`src/rtl/pipeline_hazard_ctrl_if.sv`:
```
// Hazard-control bundle between the pipelined datapath (master) and the
// pipeline sequencer (slave): hazard status in, register strobes and counters out.
interface pipeline_hazard_ctrl_if #(
  parameter int CNT_W = 16
);
  logic             ihit;
  logic             dhit;
  logic [4:0]       idrs;
  logic [4:0]       idrt;
  logic             excuDRE;
  logic [4:0]       exrt;
  logic             memcuDRE;
  logic             memcuDWE;
  logic             memcuHALT;
  logic             wbcuHALT;
  logic             ex_redirect;

  logic             pcW;
  logic             ifidW;
  logic             idexW;
  logic             exmemW;
  logic             memwbW;
  logic             ifidRST;
  logic             idexRST;
  logic             exmemRST;
  logic             memwbRST;
  logic             halt;
  logic [CNT_W-1:0] stall_cnt;
  logic [CNT_W-1:0] flush_cnt;

  modport master (
    output ihit, dhit, idrs, idrt, excuDRE, exrt, memcuDRE, memcuDWE,
           memcuHALT, wbcuHALT, ex_redirect,
    input  pcW, ifidW, idexW, exmemW, memwbW,
           ifidRST, idexRST, exmemRST, memwbRST, halt, stall_cnt, flush_cnt
  );

  modport slave (
    input  ihit, dhit, idrs, idrt, excuDRE, exrt, memcuDRE, memcuDWE,
           memcuHALT, wbcuHALT, ex_redirect,
    output pcW, ifidW, idexW, exmemW, memwbW,
           ifidRST, idexRST, exmemRST, memwbRST, halt, stall_cnt, flush_cnt
  );
endinterface

```
`src/rtl/pipeline_hazard_ctrl.sv`:
```
// Pipeline sequencer: combinational PC/pipeline-register write and clear strobes
// resolving memory waits, load-use, redirects and halt drain, plus debug counters.
module pipeline_hazard_ctrl #(
  parameter int CNT_W = 16
) (
  input  logic                  CLK,
  input  logic                  RST,
  pipeline_hazard_ctrl_if.slave hz
);

  typedef enum logic [1:0] {RUN, DWAIT, DRAIN, HALTED} state_t;

  state_t           state;
  state_t           state_nxt;
  logic [CNT_W-1:0] stall_cnt;
  logic [CNT_W-1:0] flush_cnt;

  logic dreq;
  logic luh;
  logic freeze;
  logic flush_en;
  logic stall_en;

  logic pcW, ifidW, idexW, exmemW, memwbW;
  logic ifidRST, idexRST, exmemRST, memwbRST;
  logic halt;

  function automatic logic [CNT_W-1:0] sat_inc(input logic [CNT_W-1:0] v);
    return (&v) ? v : v + {{(CNT_W-1){1'b0}}, 1'b1};
  endfunction

  assign dreq = hz.memcuDRE | hz.memcuDWE;
  assign luh  = hz.excuDRE & (hz.exrt != 5'd0) &
                ((hz.exrt == hz.idrs) | (hz.exrt == hz.idrt));

  // In DWAIT the access is known outstanding, so only dhit releases the freeze.
  assign freeze = ((state == RUN) & dreq & ~hz.dhit) | ((state == DWAIT) & ~hz.dhit);

  always_comb begin
    state_nxt = state;
    pcW       = 1'b1;
    ifidW     = 1'b1;
    idexW     = 1'b1;
    exmemW    = 1'b1;
    memwbW    = 1'b1;
    ifidRST   = 1'b0;
    idexRST   = 1'b0;
    exmemRST  = 1'b0;
    memwbRST  = 1'b0;
    halt      = 1'b0;
    flush_en  = 1'b0;
    if (RST) begin
      {pcW, ifidW, idexW, exmemW, memwbW} = 5'b0;
      {ifidRST, idexRST, exmemRST, memwbRST} = 4'b1111;
    end else begin
      case (state)
        RUN, DWAIT: begin
          if (freeze) begin
            {pcW, ifidW, idexW, exmemW, memwbW} = 5'b0;
            state_nxt = DWAIT;
          end else if (hz.memcuHALT) begin
            // Squash everything younger than the HALT and let it retire.
            pcW       = 1'b0;
            ifidRST   = 1'b1;
            idexRST   = 1'b1;
            exmemRST  = 1'b1;
            state_nxt = DRAIN;
          end else begin
            state_nxt = RUN;
            if (hz.ex_redirect) begin
              ifidRST  = 1'b1;
              idexRST  = 1'b1;
              flush_en = 1'b1;
            end else if (luh) begin
              pcW     = 1'b0;
              ifidW   = 1'b0;
              idexRST = 1'b1;
            end else if (!hz.ihit) begin
              pcW     = 1'b0;
              ifidRST = 1'b1;
            end
          end
        end
        DRAIN: begin
          pcW      = 1'b0;
          ifidW    = 1'b0;
          idexW    = 1'b0;
          exmemW   = 1'b0;
          ifidRST  = 1'b1;
          idexRST  = 1'b1;
          exmemRST = 1'b1;
          if (hz.wbcuHALT) state_nxt = HALTED;
        end
        default: begin
          {pcW, ifidW, idexW, exmemW, memwbW} = 5'b0;
          halt = 1'b1;
        end
      endcase
    end
  end

  assign stall_en = ~RST & ~pcW & (state != HALTED);

  always_ff @(posedge CLK) begin
    if (RST) begin
      state     <= RUN;
      stall_cnt <= '0;
      flush_cnt <= '0;
    end else begin
      state <= state_nxt;
      if (stall_en) stall_cnt <= sat_inc(stall_cnt);
      if (flush_en) flush_cnt <= sat_inc(flush_cnt);
    end
  end

  assign hz.pcW       = pcW;
  assign hz.ifidW     = ifidW;
  assign hz.idexW     = idexW;
  assign hz.exmemW    = exmemW;
  assign hz.memwbW    = memwbW;
  assign hz.ifidRST   = ifidRST;
  assign hz.idexRST   = idexRST;
  assign hz.exmemRST  = exmemRST;
  assign hz.memwbRST  = memwbRST;
  assign hz.halt      = halt;
  assign hz.stall_cnt = stall_cnt;
  assign hz.flush_cnt = flush_cnt;

endmodule
```
`src/flat_wrapper.sv`:
```
// flat-port wrapper written by rule: the top's interface ports become plain ports
module pipeline_hazard_ctrl_flat 
#(
  parameter int CNT_W = 16
)
  (CLK, RST, hz_ihit, hz_dhit, hz_idrs, hz_idrt, hz_excuDRE, hz_exrt, hz_memcuDRE, hz_memcuDWE, hz_memcuHALT, hz_wbcuHALT, hz_ex_redirect, hz_pcW, hz_ifidW, hz_idexW, hz_exmemW, hz_memwbW, hz_ifidRST, hz_idexRST, hz_exmemRST, hz_memwbRST, hz_halt, hz_stall_cnt, hz_flush_cnt);
  pipeline_hazard_ctrl_if #(.CNT_W(CNT_W)) hz_i ();
  input  logic CLK;
  input  logic RST;
  input wire logic [$bits(hz_i.ihit)-1:0] hz_ihit;
  input wire logic [$bits(hz_i.dhit)-1:0] hz_dhit;
  input wire logic [$bits(hz_i.idrs)-1:0] hz_idrs;
  input wire logic [$bits(hz_i.idrt)-1:0] hz_idrt;
  input wire logic [$bits(hz_i.excuDRE)-1:0] hz_excuDRE;
  input wire logic [$bits(hz_i.exrt)-1:0] hz_exrt;
  input wire logic [$bits(hz_i.memcuDRE)-1:0] hz_memcuDRE;
  input wire logic [$bits(hz_i.memcuDWE)-1:0] hz_memcuDWE;
  input wire logic [$bits(hz_i.memcuHALT)-1:0] hz_memcuHALT;
  input wire logic [$bits(hz_i.wbcuHALT)-1:0] hz_wbcuHALT;
  input wire logic [$bits(hz_i.ex_redirect)-1:0] hz_ex_redirect;
  output wire logic [$bits(hz_i.pcW)-1:0] hz_pcW;
  output wire logic [$bits(hz_i.ifidW)-1:0] hz_ifidW;
  output wire logic [$bits(hz_i.idexW)-1:0] hz_idexW;
  output wire logic [$bits(hz_i.exmemW)-1:0] hz_exmemW;
  output wire logic [$bits(hz_i.memwbW)-1:0] hz_memwbW;
  output wire logic [$bits(hz_i.ifidRST)-1:0] hz_ifidRST;
  output wire logic [$bits(hz_i.idexRST)-1:0] hz_idexRST;
  output wire logic [$bits(hz_i.exmemRST)-1:0] hz_exmemRST;
  output wire logic [$bits(hz_i.memwbRST)-1:0] hz_memwbRST;
  output wire logic [$bits(hz_i.halt)-1:0] hz_halt;
  output wire logic [$bits(hz_i.stall_cnt)-1:0] hz_stall_cnt;
  output wire logic [$bits(hz_i.flush_cnt)-1:0] hz_flush_cnt;
  assign hz_i.ihit = hz_ihit;
  assign hz_i.dhit = hz_dhit;
  assign hz_i.idrs = hz_idrs;
  assign hz_i.idrt = hz_idrt;
  assign hz_i.excuDRE = hz_excuDRE;
  assign hz_i.exrt = hz_exrt;
  assign hz_i.memcuDRE = hz_memcuDRE;
  assign hz_i.memcuDWE = hz_memcuDWE;
  assign hz_i.memcuHALT = hz_memcuHALT;
  assign hz_i.wbcuHALT = hz_wbcuHALT;
  assign hz_i.ex_redirect = hz_ex_redirect;
  assign hz_pcW = hz_i.pcW;
  assign hz_ifidW = hz_i.ifidW;
  assign hz_idexW = hz_i.idexW;
  assign hz_exmemW = hz_i.exmemW;
  assign hz_memwbW = hz_i.memwbW;
  assign hz_ifidRST = hz_i.ifidRST;
  assign hz_idexRST = hz_i.idexRST;
  assign hz_exmemRST = hz_i.exmemRST;
  assign hz_memwbRST = hz_i.memwbRST;
  assign hz_halt = hz_i.halt;
  assign hz_stall_cnt = hz_i.stall_cnt;
  assign hz_flush_cnt = hz_i.flush_cnt;
  pipeline_hazard_ctrl #(.CNT_W(CNT_W)) u_core (.CLK(CLK), .RST(RST), .hz(hz_i));
endmodule
```
`config.mk`:
```
export PLATFORM = asap7
export DESIGN_NAME = pipeline_hazard_ctrl_flat
export DESIGN_NICKNAME = d
export VERILOG_FILES = /design/src/rtl/pipeline_hazard_ctrl_if.sv /design/src/rtl/pipeline_hazard_ctrl.sv /design/src/flat_wrapper.sv
export SDC_FILE = /design/constraint.sdc
export NUM_CORES = 1
export LEC_CHECK = 0
export ABC_AREA = 1
export BUFFER_PORTS_ARGS = -buffer_cell BUFx2_ASAP7_75t_R
export CORE_ASPECT_RATIO = 1.2
export CORE_MARGIN = 1.5
export CORE_UTILIZATION = 60
export CORNER = BC
export DETAILED_ROUTE_END_ITERATION = 7
export GPL_ROUTABILITY_DRIVEN = 1
export PLACE_DENSITY = 0.95
export SKIP_LAST_GASP = 1
export SLEW_MARGIN = 20
export SYNTH_ARGS = -nofsm -noshare
export SYNTH_HDL_FRONTEND = slang
export SYNTH_SLANG_ARGS = --single-unit
```
`constraint.sdc`:
```
# times in ps, capacitances in fF
create_clock -name CLK -period 577 [get_ports CLK]
set_clock_uncertainty 10 [all_clocks]
set_input_delay 28.85 -clock CLK [delete_from_list [all_inputs] [get_ports CLK]]
set_output_delay 28.85 -clock CLK [all_outputs]
set_load 2 [all_outputs]
```
`asap7_excerpts/config.mk`:
```
# Some lines of asap7/config.mk
# A value set with ?= is a default, which the design's own settings replace.
export DONT_USE_CELLS          = *x1p*_ASAP7* *xp*_ASAP7*
export DONT_USE_CELLS          += SDF* ICG*
export PLACE_DENSITY ?= 0.60
export MIN_ROUTING_LAYER       ?= M2
export MIN_CLK_ROUTING_LAYER   ?= M4
export MAX_ROUTING_LAYER       ?= M7
```
`asap7_excerpts/tech.lef`:
```
# Some lines of asap7/lef/asap7_tech_1x_201209.lef
LAYER M1
  TYPE ROUTING ;
  DIRECTION VERTICAL ;
  PITCH 0.036 ;
  WIDTH 0.018 ;
END M1
LAYER M2
  TYPE ROUTING ;
  DIRECTION HORIZONTAL ;
  WIDTH 0.018 ;
  PITCH 0.045 0.036 ;
END M2
LAYER M3
  TYPE ROUTING ;
  DIRECTION VERTICAL ;
  PITCH 0.036 ;
  WIDTH 0.018 ;
END M3
LAYER M4
  TYPE ROUTING ;
  DIRECTION HORIZONTAL ;
  PITCH 0.048 ;
  WIDTH 0.024 ;
END M4
LAYER M5
  TYPE ROUTING ;
  DIRECTION VERTICAL ;
  PITCH 0.048 ;
  WIDTH 0.024 ;
END M5
LAYER M6
  TYPE ROUTING ;
  DIRECTION HORIZONTAL ;
  PITCH 0.064 ;
  WIDTH 0.032 ;
END M6
LAYER M7
  TYPE ROUTING ;
  DIRECTION VERTICAL ;
  PITCH 0.064 ;
  WIDTH 0.032 ;
  TYPE ROUTING ;
  DIRECTION VERTICAL ;
END M7
# Some lines of asap7/lef/asap7sc7p5t_28_R_1x_220121a.lef
SITE asap7sc7p5t
  CLASS CORE ;
  SIZE 0.054 BY 0.270 ;
END asap7sc7p5t
```
`asap7_excerpts/setRC.tcl`:
```
# Some lines of asap7/setRC.tcl
# Resistance in kohm and capacitance in fF, per um of wire. Final timing uses extracted values instead.
set_layer_rc -layer M2 -resistance 4.62311E-02 -capacitance 1.84542E-01
set_layer_rc -layer M3 -resistance 3.63251E-02 -capacitance 1.53955E-01
set_layer_rc -layer M4 -resistance 2.03083E-02 -capacitance 1.89434E-01
set_layer_rc -layer M5 -resistance 1.93005E-02 -capacitance 1.71593E-01
set_layer_rc -layer M6 -resistance 1.18619E-02 -capacitance 1.76146E-01
set_layer_rc -layer M7 -resistance 1.25311E-02 -capacitance 1.47030E-01
set_wire_rc -signal -resistance 3.23151E-02 -capacitance 1.73323E-01
set_wire_rc -clock -resistance 5.13971E-02 -capacitance 1.44549E-01
```
`asap7_excerpts/cells.lib`:
```
/* Excerpt of the cell library that the flow read, with its values unchanged. Cells: for some kinds
   of gate, the type with the most instances after synthesis. Some cells of the worst setup path
   after layout are included. Delay tables are given for some arcs of that path. The other tables
   are samples, cut to their first index points. All files have the units and conditions of the
   first. Everything else is left out. */
/* asap7/lib/NLDM/asap7sc7p5t_AO_RVT_FF_nldm_211120.lib.gz */
library (asap7sc7p5t_AO_RVT_FF_nldm_211120) {
  delay_model : table_lookup;
  capacitive_load_unit (1,ff);
  leakage_power_unit : "1pW";
  time_unit : "1ps";
  voltage_unit : "1V";
  nom_temperature : 0;
  nom_voltage : 0.77;
  operating_conditions (PVT_0P77V_0C) {
    process : 1;
    temperature : 0;
    voltage : 0.77;
  }
  power_lut_template (power_template_7x7_x1) {
    variable_1 : input_transition_time;
    variable_2 : total_output_net_capacitance;
  }
  cell (AOI21x1_ASAP7_75t_R) {
    area : 0.11664;
    leakage_power () {
      value : 80.7926;
    }
    pin (Y) {
      direction : output;
      function : "(!A1 * !B) + (!A2 * !B)";
      internal_power () {
        related_pin : "B";
        when : "(!A1 * !A2)";
        rise_power (power_template_7x7_x1) {
          index_1 ("5, 10");
          index_2 ("0.36, 0.72, 1.44");
          values ( \
            "0.3248, 0.329582, 0.334552", \
            "0.319334, 0.321987, 0.326667" \
          );
        }
      }
    }
    pin (A1) {
      direction : input;
      capacitance : 1.23979;
    }
    pin (A2) {
      direction : input;
      capacitance : 1.08977;
    }
    pin (B) {
      direction : input;
      capacitance : 1.24162;
    }
  }
}
/* asap7/lib/NLDM/asap7sc7p5t_INVBUF_RVT_FF_nldm_220122.lib.gz */
library (asap7sc7p5t_INVBUF_RVT_FF_nldm_211120) {
  lu_table_template (delay_template_7x7_x1) {
    variable_1 : input_net_transition;
    variable_2 : total_output_net_capacitance;
  }
  cell (BUFx2_ASAP7_75t_R) {
    area : 0.0729;
    pin (Y) {
      direction : output;
      function : "A";
      timing () {
        related_pin : "A";
        timing_sense : positive_unate;
        timing_type : combinational;
        cell_fall (delay_template_7x7_x1) {
          index_1 ("5, 10, 20, 40, 80, 160, 320");
          index_2 ("1.44, 2.88, 5.76, 11.52, 23.04, 46.08, 92.16");
          values ( \
            "13.3951, 15.6055, 19.421, 26.363, 39.8217, 66.6058, 120.096", \
            "15.033, 17.2451, 21.0313, 27.9712, 41.4448, 68.2199, 121.71", \
            "18.1586, 20.3794, 24.1683, 31.066, 44.5322, 71.325, 124.821", \
            "22.9131, 25.2633, 29.1814, 36.1697, 49.6531, 76.4239, 129.922", \
            "29.5341, 32.0679, 36.0939, 43.2757, 56.7233, 83.4518, 136.725", \
            "38.7051, 41.5085, 45.8997, 53.2235, 66.7106, 93.3994, 146.873", \
            "51.8613, 55.0698, 59.9474, 67.7138, 81.4166, 108.192, 161.789" \
          );
        }
      }
    }
    pin (A) {
      direction : input;
      capacitance : 0.577042;
    }
  }
  cell (INVx1_ASAP7_75t_R) {
    area : 0.04374;
    leakage_power () {
      value : 32.6162;
    }
    pin (Y) {
      direction : output;
      function : "!A";
    }
    pin (A) {
      direction : input;
      capacitance : 0.683716;
    }
  }
}
/* asap7/lib/NLDM/asap7sc7p5t_OA_RVT_FF_nldm_211120.lib.gz */
library (asap7sc7p5t_OA_RVT_FF_nldm_211120) {
  lu_table_template (delay_template_7x7_x1) {
    variable_1 : input_net_transition;
    variable_2 : total_output_net_capacitance;
  }
  cell (OAI21x1_ASAP7_75t_R) {
    area : 0.11664;
    leakage_power () {
      value : 91.5746;
    }
    pin (Y) {
      direction : output;
      function : "(!A1 * !A2) + (!B)";
      timing () {
        related_pin : "A2";
        timing_sense : negative_unate;
        timing_type : combinational;
        cell_rise (delay_template_7x7_x1) {
          index_1 ("5, 10, 20, 40, 80, 160, 320");
          index_2 ("0.72, 1.44, 2.88, 5.76, 11.52, 23.04, 46.08");
          values ( \
            "7.62249, 9.5004, 13.1941, 20.5259, 35.1274, 64.3086, 122.646", \
            "8.79694, 10.7015, 14.4116, 21.754, 36.3768, 65.5727, 123.861", \
            "10.6223, 12.7978, 16.8088, 24.1873, 38.8103, 68.0325, 126.366", \
            "13.2696, 15.9262, 20.5735, 28.794, 43.4584, 72.717, 131.206", \
            "17.2274, 20.5181, 26.2519, 36.0986, 52.9224, 82.4706, 140.835", \
            "23.354, 27.4966, 34.5892, 46.7621, 66.4664, 100.974, 160.968", \
            "32.9131, 38.2257, 47.4283, 62.7154, 87.3468, 128.026, 197.173" \
          );
        }
      }
    }
    pin (A1) {
      direction : input;
      capacitance : 1.23921;
    }
    pin (A2) {
      direction : input;
      capacitance : 1.07892;
    }
    pin (B) {
      direction : input;
      capacitance : 1.37889;
    }
  }
}
/* asap7/lib/NLDM/asap7sc7p5t_SIMPLE_RVT_FF_nldm_211120.lib.gz */
library (asap7sc7p5t_SIMPLE_RVT_FF_nldm_250407) {
  lu_table_template (delay_template_7x7) {
    variable_1 : input_net_transition;
    variable_2 : total_output_net_capacitance;
  }
  cell (NOR2x1_ASAP7_75t_R) {
    area : 0.08748;
    cell_leakage_power : 45.8729;
    leakage_power () {
      value : 45.8729;
    }
    pin (Y) {
      direction : output;
      function : "(!A * !B)";
    }
    pin (A) {
      direction : input;
      capacitance : 1.08944;
    }
    pin (B) {
      direction : input;
      capacitance : 1.10419;
    }
  }
  cell (NOR3x2_ASAP7_75t_R) {
    area : 0.2916;
    pin (Y) {
      direction : output;
      function : "(!A * !B * !C)";
      timing () {
        related_pin : "A";
        timing_sense : negative_unate;
        timing_type : combinational;
        cell_fall (delay_template_7x7) {
          index_1 ("5, 10, 20, 40, 80, 160, 320");
          index_2 ("1.44, 2.88, 5.76, 11.52, 23.04, 46.08, 92.16");
          values ( \
            "6.8736, 8.78423, 12.3652, 19.2429, 32.7934, 59.7337, 113.56", \
            "8.31206, 10.2311, 13.8524, 20.7942, 34.3865, 61.3881, 115.228", \
            "10.2493, 12.7746, 16.8942, 23.8987, 37.5592, 64.5868, 118.51", \
            "12.8707, 16.1355, 21.4776, 29.9639, 43.8891, 71.0152, 125.013", \
            "16.5309, 20.7167, 27.6834, 38.7476, 55.9961, 83.9249, 137.911", \
            "21.755, 27.2284, 36.1958, 50.6947, 73.3796, 108.117, 163.877", \
            "29.2134, 36.3377, 48.2366, 66.9949, 96.6545, 142.219, 212.179" \
          );
        }
      }
    }
    pin (A) {
      direction : input;
      capacitance : 2.90047;
    }
    pin (B) {
      direction : input;
      capacitance : 2.83544;
    }
    pin (C) {
      direction : input;
      capacitance : 2.63188;
    }
  }
}
/* asap7/lib/NLDM/asap7sc7p5t_SEQ_RVT_FF_nldm_220123.lib */
library (asap7sc7p5t_SEQ_RVT_FF_nldm_220123) {
  power_lut_template (passive_power_template_7x1) {
    variable_1 : input_transition_time;
  }
  cell (DFFHQNx1_ASAP7_75t_R) {
    area : 0.2916;
    leakage_power () {
      value : 150.698;
    }
    pin (QN) {
      direction : output;
      function : "IQN";
    }
    pin (CLK) {
      direction : input;
      capacitance : 0.52201;
      internal_power () {
        when : "(!D * !QN)";
        fall_power (passive_power_template_7x1) {
          index_1 ("5, 10, 20");
          values ( \
            "0.729938, 0.724046, 0.718802" \
          );
        }
      }
    }
    pin (D) {
      direction : input;
      capacitance : 0.62135;
    }
    ff (IQN,IQNN) {
      clocked_on : "CLK";
      next_state : "!D";
    }
  }
}
```
Yosys cells after proc, flatten, opt, wreduce, memory -nomap -nowiden. Index checks and enable logic that the tools add are counted.

Output and inout port bits: 42. Logic and storage cells: 83. Input port bits: 25. Flip-flop bits (word level): 34.

Multiplexer cells: 47. Eq/ne operators: 6. Bitwise gates (word level): 15. Reductions and logical operators: 10. Add/sub/neg operators: 2.

Operators with widths (number): two-way mux 1 bit (39); adder 16 x 1 -> 16 bit, second input constant (2); AND reduction 16 bit (2); == test 5 bit (2); one-hot mux 1 bit (2 select lines) (4); AND 1 bit (7); two-way mux 2 bit (3); AND reduction 2 bit (3); NOT 1 bit (5); nonzero test 5 bit (1); != test 2 bit, second input constant (2); one-hot mux 2 bit (2 select lines) (1); OR 1 bit (3); OR reduction 3 bit (1); == test 2 x 1 -> 1 bit, second input constant (1); == test 2 bit, second input constant (1); logical NOT 2 bit (1); nonzero test 2 bit (1); OR reduction 2 bit (1).

Longest topological paths before layout.
Word-level depth: 13. Gate-level depth with buffers: 10. Gate-level depth less buffers: 10.

Worst setup path after synthesis. Ideal clock, no wire load.

Kind: register to register. Start: register u_core.flush_cnt[0], in the netlist u_core.hz.flush_cnt[0]. End: register u_core.flush_cnt[10], in the netlist u_core.hz.flush_cnt[10]. Buffers on the path: 1. Setup time: 13.9 ps. Path slack: 323.8 ps. Cell stages (with the launch flop): 10. Period minus slack after synthesis: 253.2 ps. Data required time: 553.1 ps. Data arrival time: 229.4 ps. Path through: DFFHQNx1 > NOR2x2 > NAND3x1 > NOR3x1 > NAND3x1 > NOR2x1 > AOI21x1 > BUFx3 > NAND2x1 > AOI21x1.

Word-level cells in the longest chain between the ends: 3. Elaborated cells on any way between the ends: 4. Those cells by class: add/sub (1); bitwise (1); reduce/logical (2).

RTL lines: from (decl) (line pipeline_hazard_ctrl.sv:16) `logic [CNT_W-1:0] flush_cnt;`; from (signal assigned) (line pipeline_hazard_ctrl.sv:112) `if (flush_en) flush_cnt <= sat_inc(flush_cnt);`; branches (longest 3 deep; another with adder 16 x 1 -> 16 bit).

Parallel ways; which one is timed is not known. A chain may end at the register's enable or synchronous reset.

Worst setup path in the final report.
Start: register u_core.state[0]. End: output hz_pcW.

Word-level cells in the longest chain between the ends: 7. Elaborated cells on any way between the ends: 10. Those cells by class: eq/ne (1); mux (3); bitwise (4); reduce/logical (2).

RTL lines: from (decl) (line pipeline_hazard_ctrl.sv:13) `state_t state;`; from (signal assigned) (line pipeline_hazard_ctrl.sv:110) `state <= state_nxt;`; logical NOT 2 bit (line pipeline_hazard_ctrl.sv:37, pipeline_hazard_ctrl.sv:56); AND 1 bit (2 in series) (line pipeline_hazard_ctrl.sv:37) `assign freeze = ((state == RUN) & dreq & ~hz.dhit) | ((state == DWAIT) & ~hz.dhit);`; OR 1 bit (line pipeline_hazard_ctrl.sv:37); two-way mux 1 bit (line pipeline_hazard_ctrl.sv:58) `if (freeze) begin`; two-way mux 1 bit * (line pipeline_hazard_ctrl.sv:56) `case (state)`; two-way mux 1 bit * (line pipeline_hazard_ctrl.sv:52) `if (RST) begin`; to (decl) (line flat_wrapper.sv:21) `output wire logic [$bits(hz_i.pcW)-1:0] hz_pcW;`.

Every way passes the cells marked *; elsewhere a longest branch is shown, timed or not.

Use of the excerpt's cells after synthesis.
Instances and area: INVx1 (number 47, area of all instances 2.056 µm²); NOR2x1 (number 37, area of all instances 3.237 µm²); AOI21x1 (number 36, area of all instances 4.199 µm²); DFFHQNx1 (number 34, area of all instances 9.914 µm²); OAI21x1 (number 32, area of all instances 3.732 µm²); BUFx2 (number 9, area of all instances 0.656 µm²); NOR3x2 (number 1, area of all instances 0.292 µm²); types not in the excerpt (19) (number 117, area of all instances 14.667 µm²); total (number 313, area of all instances 38.754 µm²).

Slew, load and delay along the final worst setup path. Loads are pin plus wire capacitance. Wire resistance can move a delay away from a plain table lookup.

Kind: register to output. Launch clock arrival: 37.9 ps.

Arcs: DFFHQNx1 (timing arc CLK -> QN, edges rise -> fall, wire delay to the input 0.0 ps, slew at the input 24.5 ps, load capacitance 2.67 fF, cell delay 45.7 ps); INVx2 (timing arc A -> Y, edges fall -> rise, wire delay to the input 0.2 ps, slew at the input 24.1 ps, load capacitance 4.38 fF, cell delay 14.4 ps); NOR3x2 (timing arc A -> Y, edges rise -> fall, wire delay to the input 0.3 ps, slew at the input 19.2 ps, load capacitance 2.81 fF, cell delay 12.4 ps); OAI21x1 (timing arc A2 -> Y, edges fall -> rise, wire delay to the input 0.2 ps, slew at the input 16.0 ps, load capacitance 4.39 fF, cell delay 19.5 ps); NOR2x2 (timing arc B -> Y, edges rise -> fall, wire delay to the input 0.4 ps, slew at the input 31.9 ps, load capacitance 7.74 fF, cell delay 20.8 ps); NAND3x2 (timing arc A -> Y, edges fall -> rise, wire delay to the input 0.7 ps, slew at the input 51.0 ps, load capacitance 21.88 fF, cell delay 49.2 ps); OAI21x1 (timing arc B -> Y, edges rise -> fall, wire delay to the input 1.0 ps, slew at the input 81.0 ps, load capacitance 23.32 fF, cell delay 73.0 ps); BUFx2 (timing arc A -> Y, edges fall -> fall, wire delay to the input 4.6 ps, slew at the input 121.7 ps, load capacitance 2.27 fF, cell delay 35.8 ps).

Data arrival time: 316.3 ps. Data required time: 538.2 ps. Path slack: 221.9 ps.

==> results_dict.tcl <==
set metrics [dict create \
    synth_comb_area_leader "simple AND/OR/NAND/NOR gates" \
    area_growth_pct 17.5 \
    setup_slack_ps 222 \
    grt_use_m2 0.137 \
    synth_top_area_share 0.256 \
    ctsResizeCount 0 \
    hold_end "u_core.state[0]$_SDFFE_PP0P_" \
    start_util 0.615 \
    worstHoldPathCells 3 \
    hp-class "input pin to flip-flop" \
    vias 2649 \
    cp-end-kind "primary output" \
    synth.avg_cell_area_um2 0.124 \
    min_period_over_period 0.615 \
    path_depth 7 \
    cp-start-kind "flip-flop" \
    drt_wl_total_um 706 \
    grt_overflow 0 \
    die_y_um 11.8 \
    hold_viol 0 \
    cpMostUsedCell "OAI21x1" \
    hold-worst-slack_ps 11.3 \
    clkTransAtPathRegs_ps 24 \
    insertion_delay_ps 39 \
    place_ws_ps 203 \
    synth-compound-area-share 0.242 \
    cp_top_family "compound AO/OA/AOI/OAI gates" \
    place_inst 431 \
    wire_per_inst_um 1.60 \
    final_cells 440 \
    netlist-cell-type-count 26 \
    grt_busiest_layer "M3" \
    viasPerCell 6.02 \
    dp_hpwl_um 580 \
    cts_sinks 34 \
    hp-start "hz_wbcuHALT" \
    r2r-start "u_core.state[0]$_SDFFE_PP0P_" \
    n_antenna_cell 0 \
    r2r_cells 9 \
    die_x_um 10.3 \
    rsz0062_at_grt "no" \
    synth_top_flop_cell "DFFHQNx1" \
    drtIter0Drc 41 \
    setup_tns_ps 0 \
    synth-seq-area-share 0.256 \
    drv_slew 0 \
    synthArstFlopShare 0 \
    io_buffer_count 66 \
    max-cap-violations 0 \
    place.gp.congestion 0.532 \
    status "finished clean" \
    post_cts.repair.setup_buffers 0 \
    synthTopCellsByCount "INVx1 (47), NOR2x1 (37), AOI21x1 (36)" \
    synthAdderAreaFrac 0 \
    cp_slowest_cell "OAI21x1" \
    yosysWarningCount 1 \
    globalRoutem4Util 0.0408 \
    path_cells "INVx2 -> NOR3x2 -> OAI21x1 -> NOR2x2 -> NAND3x2 -> OAI21x1 -> BUFx2" \
    drtPass1Iterations 3 \
    synth.most_common_cell "INVx1" \
    slew_headroom 0.489 \
    cts_made_buffers 5 \
    ioPinCount 67 \
    final_layout_size_suffix_gt1_frac 0.351 \
    nets 400 \
    track_usage 0.0722 \
    fmax_mhz 2820 \
    cts_tree "built" \
    die_area_um2 122 \
    synth_cells 313 \
    ir_drop_mv 1.60 \
    syn_nets 338 \
    p_leak_nw 28.2 \
    core_area_um2 63.0 \
    critPathRequiredTime_ps 538 \
    crit_type "flip-flop to primary output" \
    num_rows 32 \
    synthXorXnorAreaFrac 0.116 \
    yosys-top-cells-area "DFFHQNx1 (26%), AOI21x1 (11%), XOR2x2 (11%), OAI21x1 (9.6%), NOR2x1 (8.4%)" \
    layout_min_cycle_time_ps 355 \
    finalSetupViolCount 0 \
    critPathMaxFanout 17 \
    worstMarginPinSlew_ps 164 \
    power_mw 0.218 \
    grt_use_m3 0.158 \
    cts_buffer_depth 2 \
    arrival_ps 316 \
    synthSimpleGateAreaFrac 0.302 \
    grt_start_max_net_pins 34 \
    max_stage_delay_ps 73 \
    p_per_area_nw_per_um2 4800 \
    ys_ff_latch 34 \
    drc_errors 0 \
    reg2reg_slack_ps 222 \
    synth_largest_area_cell "DFFHQNx1" \
    antenna_left 0 \
    critPathBufInv 2 \
    grt_pass1_vias 2636 \
    htree_levels 2 \
    cts_root_buffer "BUFx2" \
    grt_pass1_wl_mm 1.18 \
    cts-hold-fix-buffers 1 \
    reg2reg_to "u_core.hz.stall_cnt[9]$_SDFFE_PP0P_" \
    syn-cell-area_um2 38.8 \
]
-- cell type report --
class | count | area (µm²)
Timing Repair Buffer | 67 | 4.88
Fill cell | 321 | 17.5
Multi-Input combinational cell | 219 | 25.6
Clock buffer | 8 | 1.15
Inverter | 48 | 2.11
Sequential cell | 34 | 9.91
Tap cell | 64 | 1.87
-- worst reg2reg max path, stage delays in order, from the launching register on --
cell      delay, ps
DFFHQNx1         46
INVx2            15
NOR3x2           13
OAI21x1          20
NOR2x2           21
NAND3x2          50
OAI21x1          74
NOR2x2           69
NAND2x1          17
AOI21x1          11
-- power by group --
| part | leakage [nW] | internal [mW] | switching (mW) |
|---|---|---|---|
| registers | 5.59 | 0.0902 | 0.00189 |
| logic | 21.6 | 0.0172 | 0.0260 |
| clock network | 0.989 | 0.0505 | 0.0327 |
| total | 28.2 | 0.158 | 0.0606 |
-- cells by family (layout without fill, tap and decap cells) --
| family | count (synthesis) | after routing |
|---|---|---|
| AOI/OAI and AO/OA | 82 | 82 |
| xor gates and xnor gates | 28 | 28 |
| buffers and inverters | 60 | 123 |
| DFF | 34 | 34 |
| and+or+nand+nor | 109 | 109 |
-- worst max-delay path by stage --
stage,end,startpoint
after global placement,u_core.hz.stall_cnt[9]$_SDFFE_PP0P_,RST
after CTS,hz_pcW,u_core.state[0]$_SDFFE_PP0P_
after global routing,hz_pcW,u_core.state[0]$_SDFFE_PP0P_
after detailed placement,u_core.hz.stall_cnt[7]$_SDFFE_PP0P_,RST
after floorplan,u_core.hz.flush_cnt[10]$_SDFFE_PP0P_,u_core.hz.flush_cnt[0]$_SDFFE_PP0P_
final,hz_pcW,u_core.state[0]$_SDFFE_PP0P_
-- sequential cells by signal, summed over array words and instances, names as in the netlist --
signal,count
u_core.state,2
u_core.hz.flush_cnt,16
u_core.hz.stall_cnt,16
-- layout by cell type (no fill, tap or decap), drive strengths merged --
cell	instances
NOR2	40
AOI21	36
DFFHQN	34
INV	48
XOR2	26
OA211	1
OA21	2
AND3	5
AND2	7
BUF	75
NOR3	6
AOI211	2
XNOR2	2
OR2	3
NAND2	38
OAI21	32
AO21	9
NAND3	10
-- layer usage --
layer,part of all wire,routed length [µm],vias to the layer above
M5,0.025,18,0
M7,0,0,-
M1,-,-,1106
M2,0.36,252,1400
M3,0.51,360,117
M6,0,0,0
M4,0.11,75,26
-- stage by stage --
step | util | area (µm²)
after detailed placement | 0.703 | 44.3
after global placement | 0.703 | 44.3
after floorplan | - | 38.8
after global routing | 0.723 | 45.5
after CTS | 0.723 | 45.5
final | 0.723 | 45.5
Note: power is estimated with default switching activity, not from simulation.
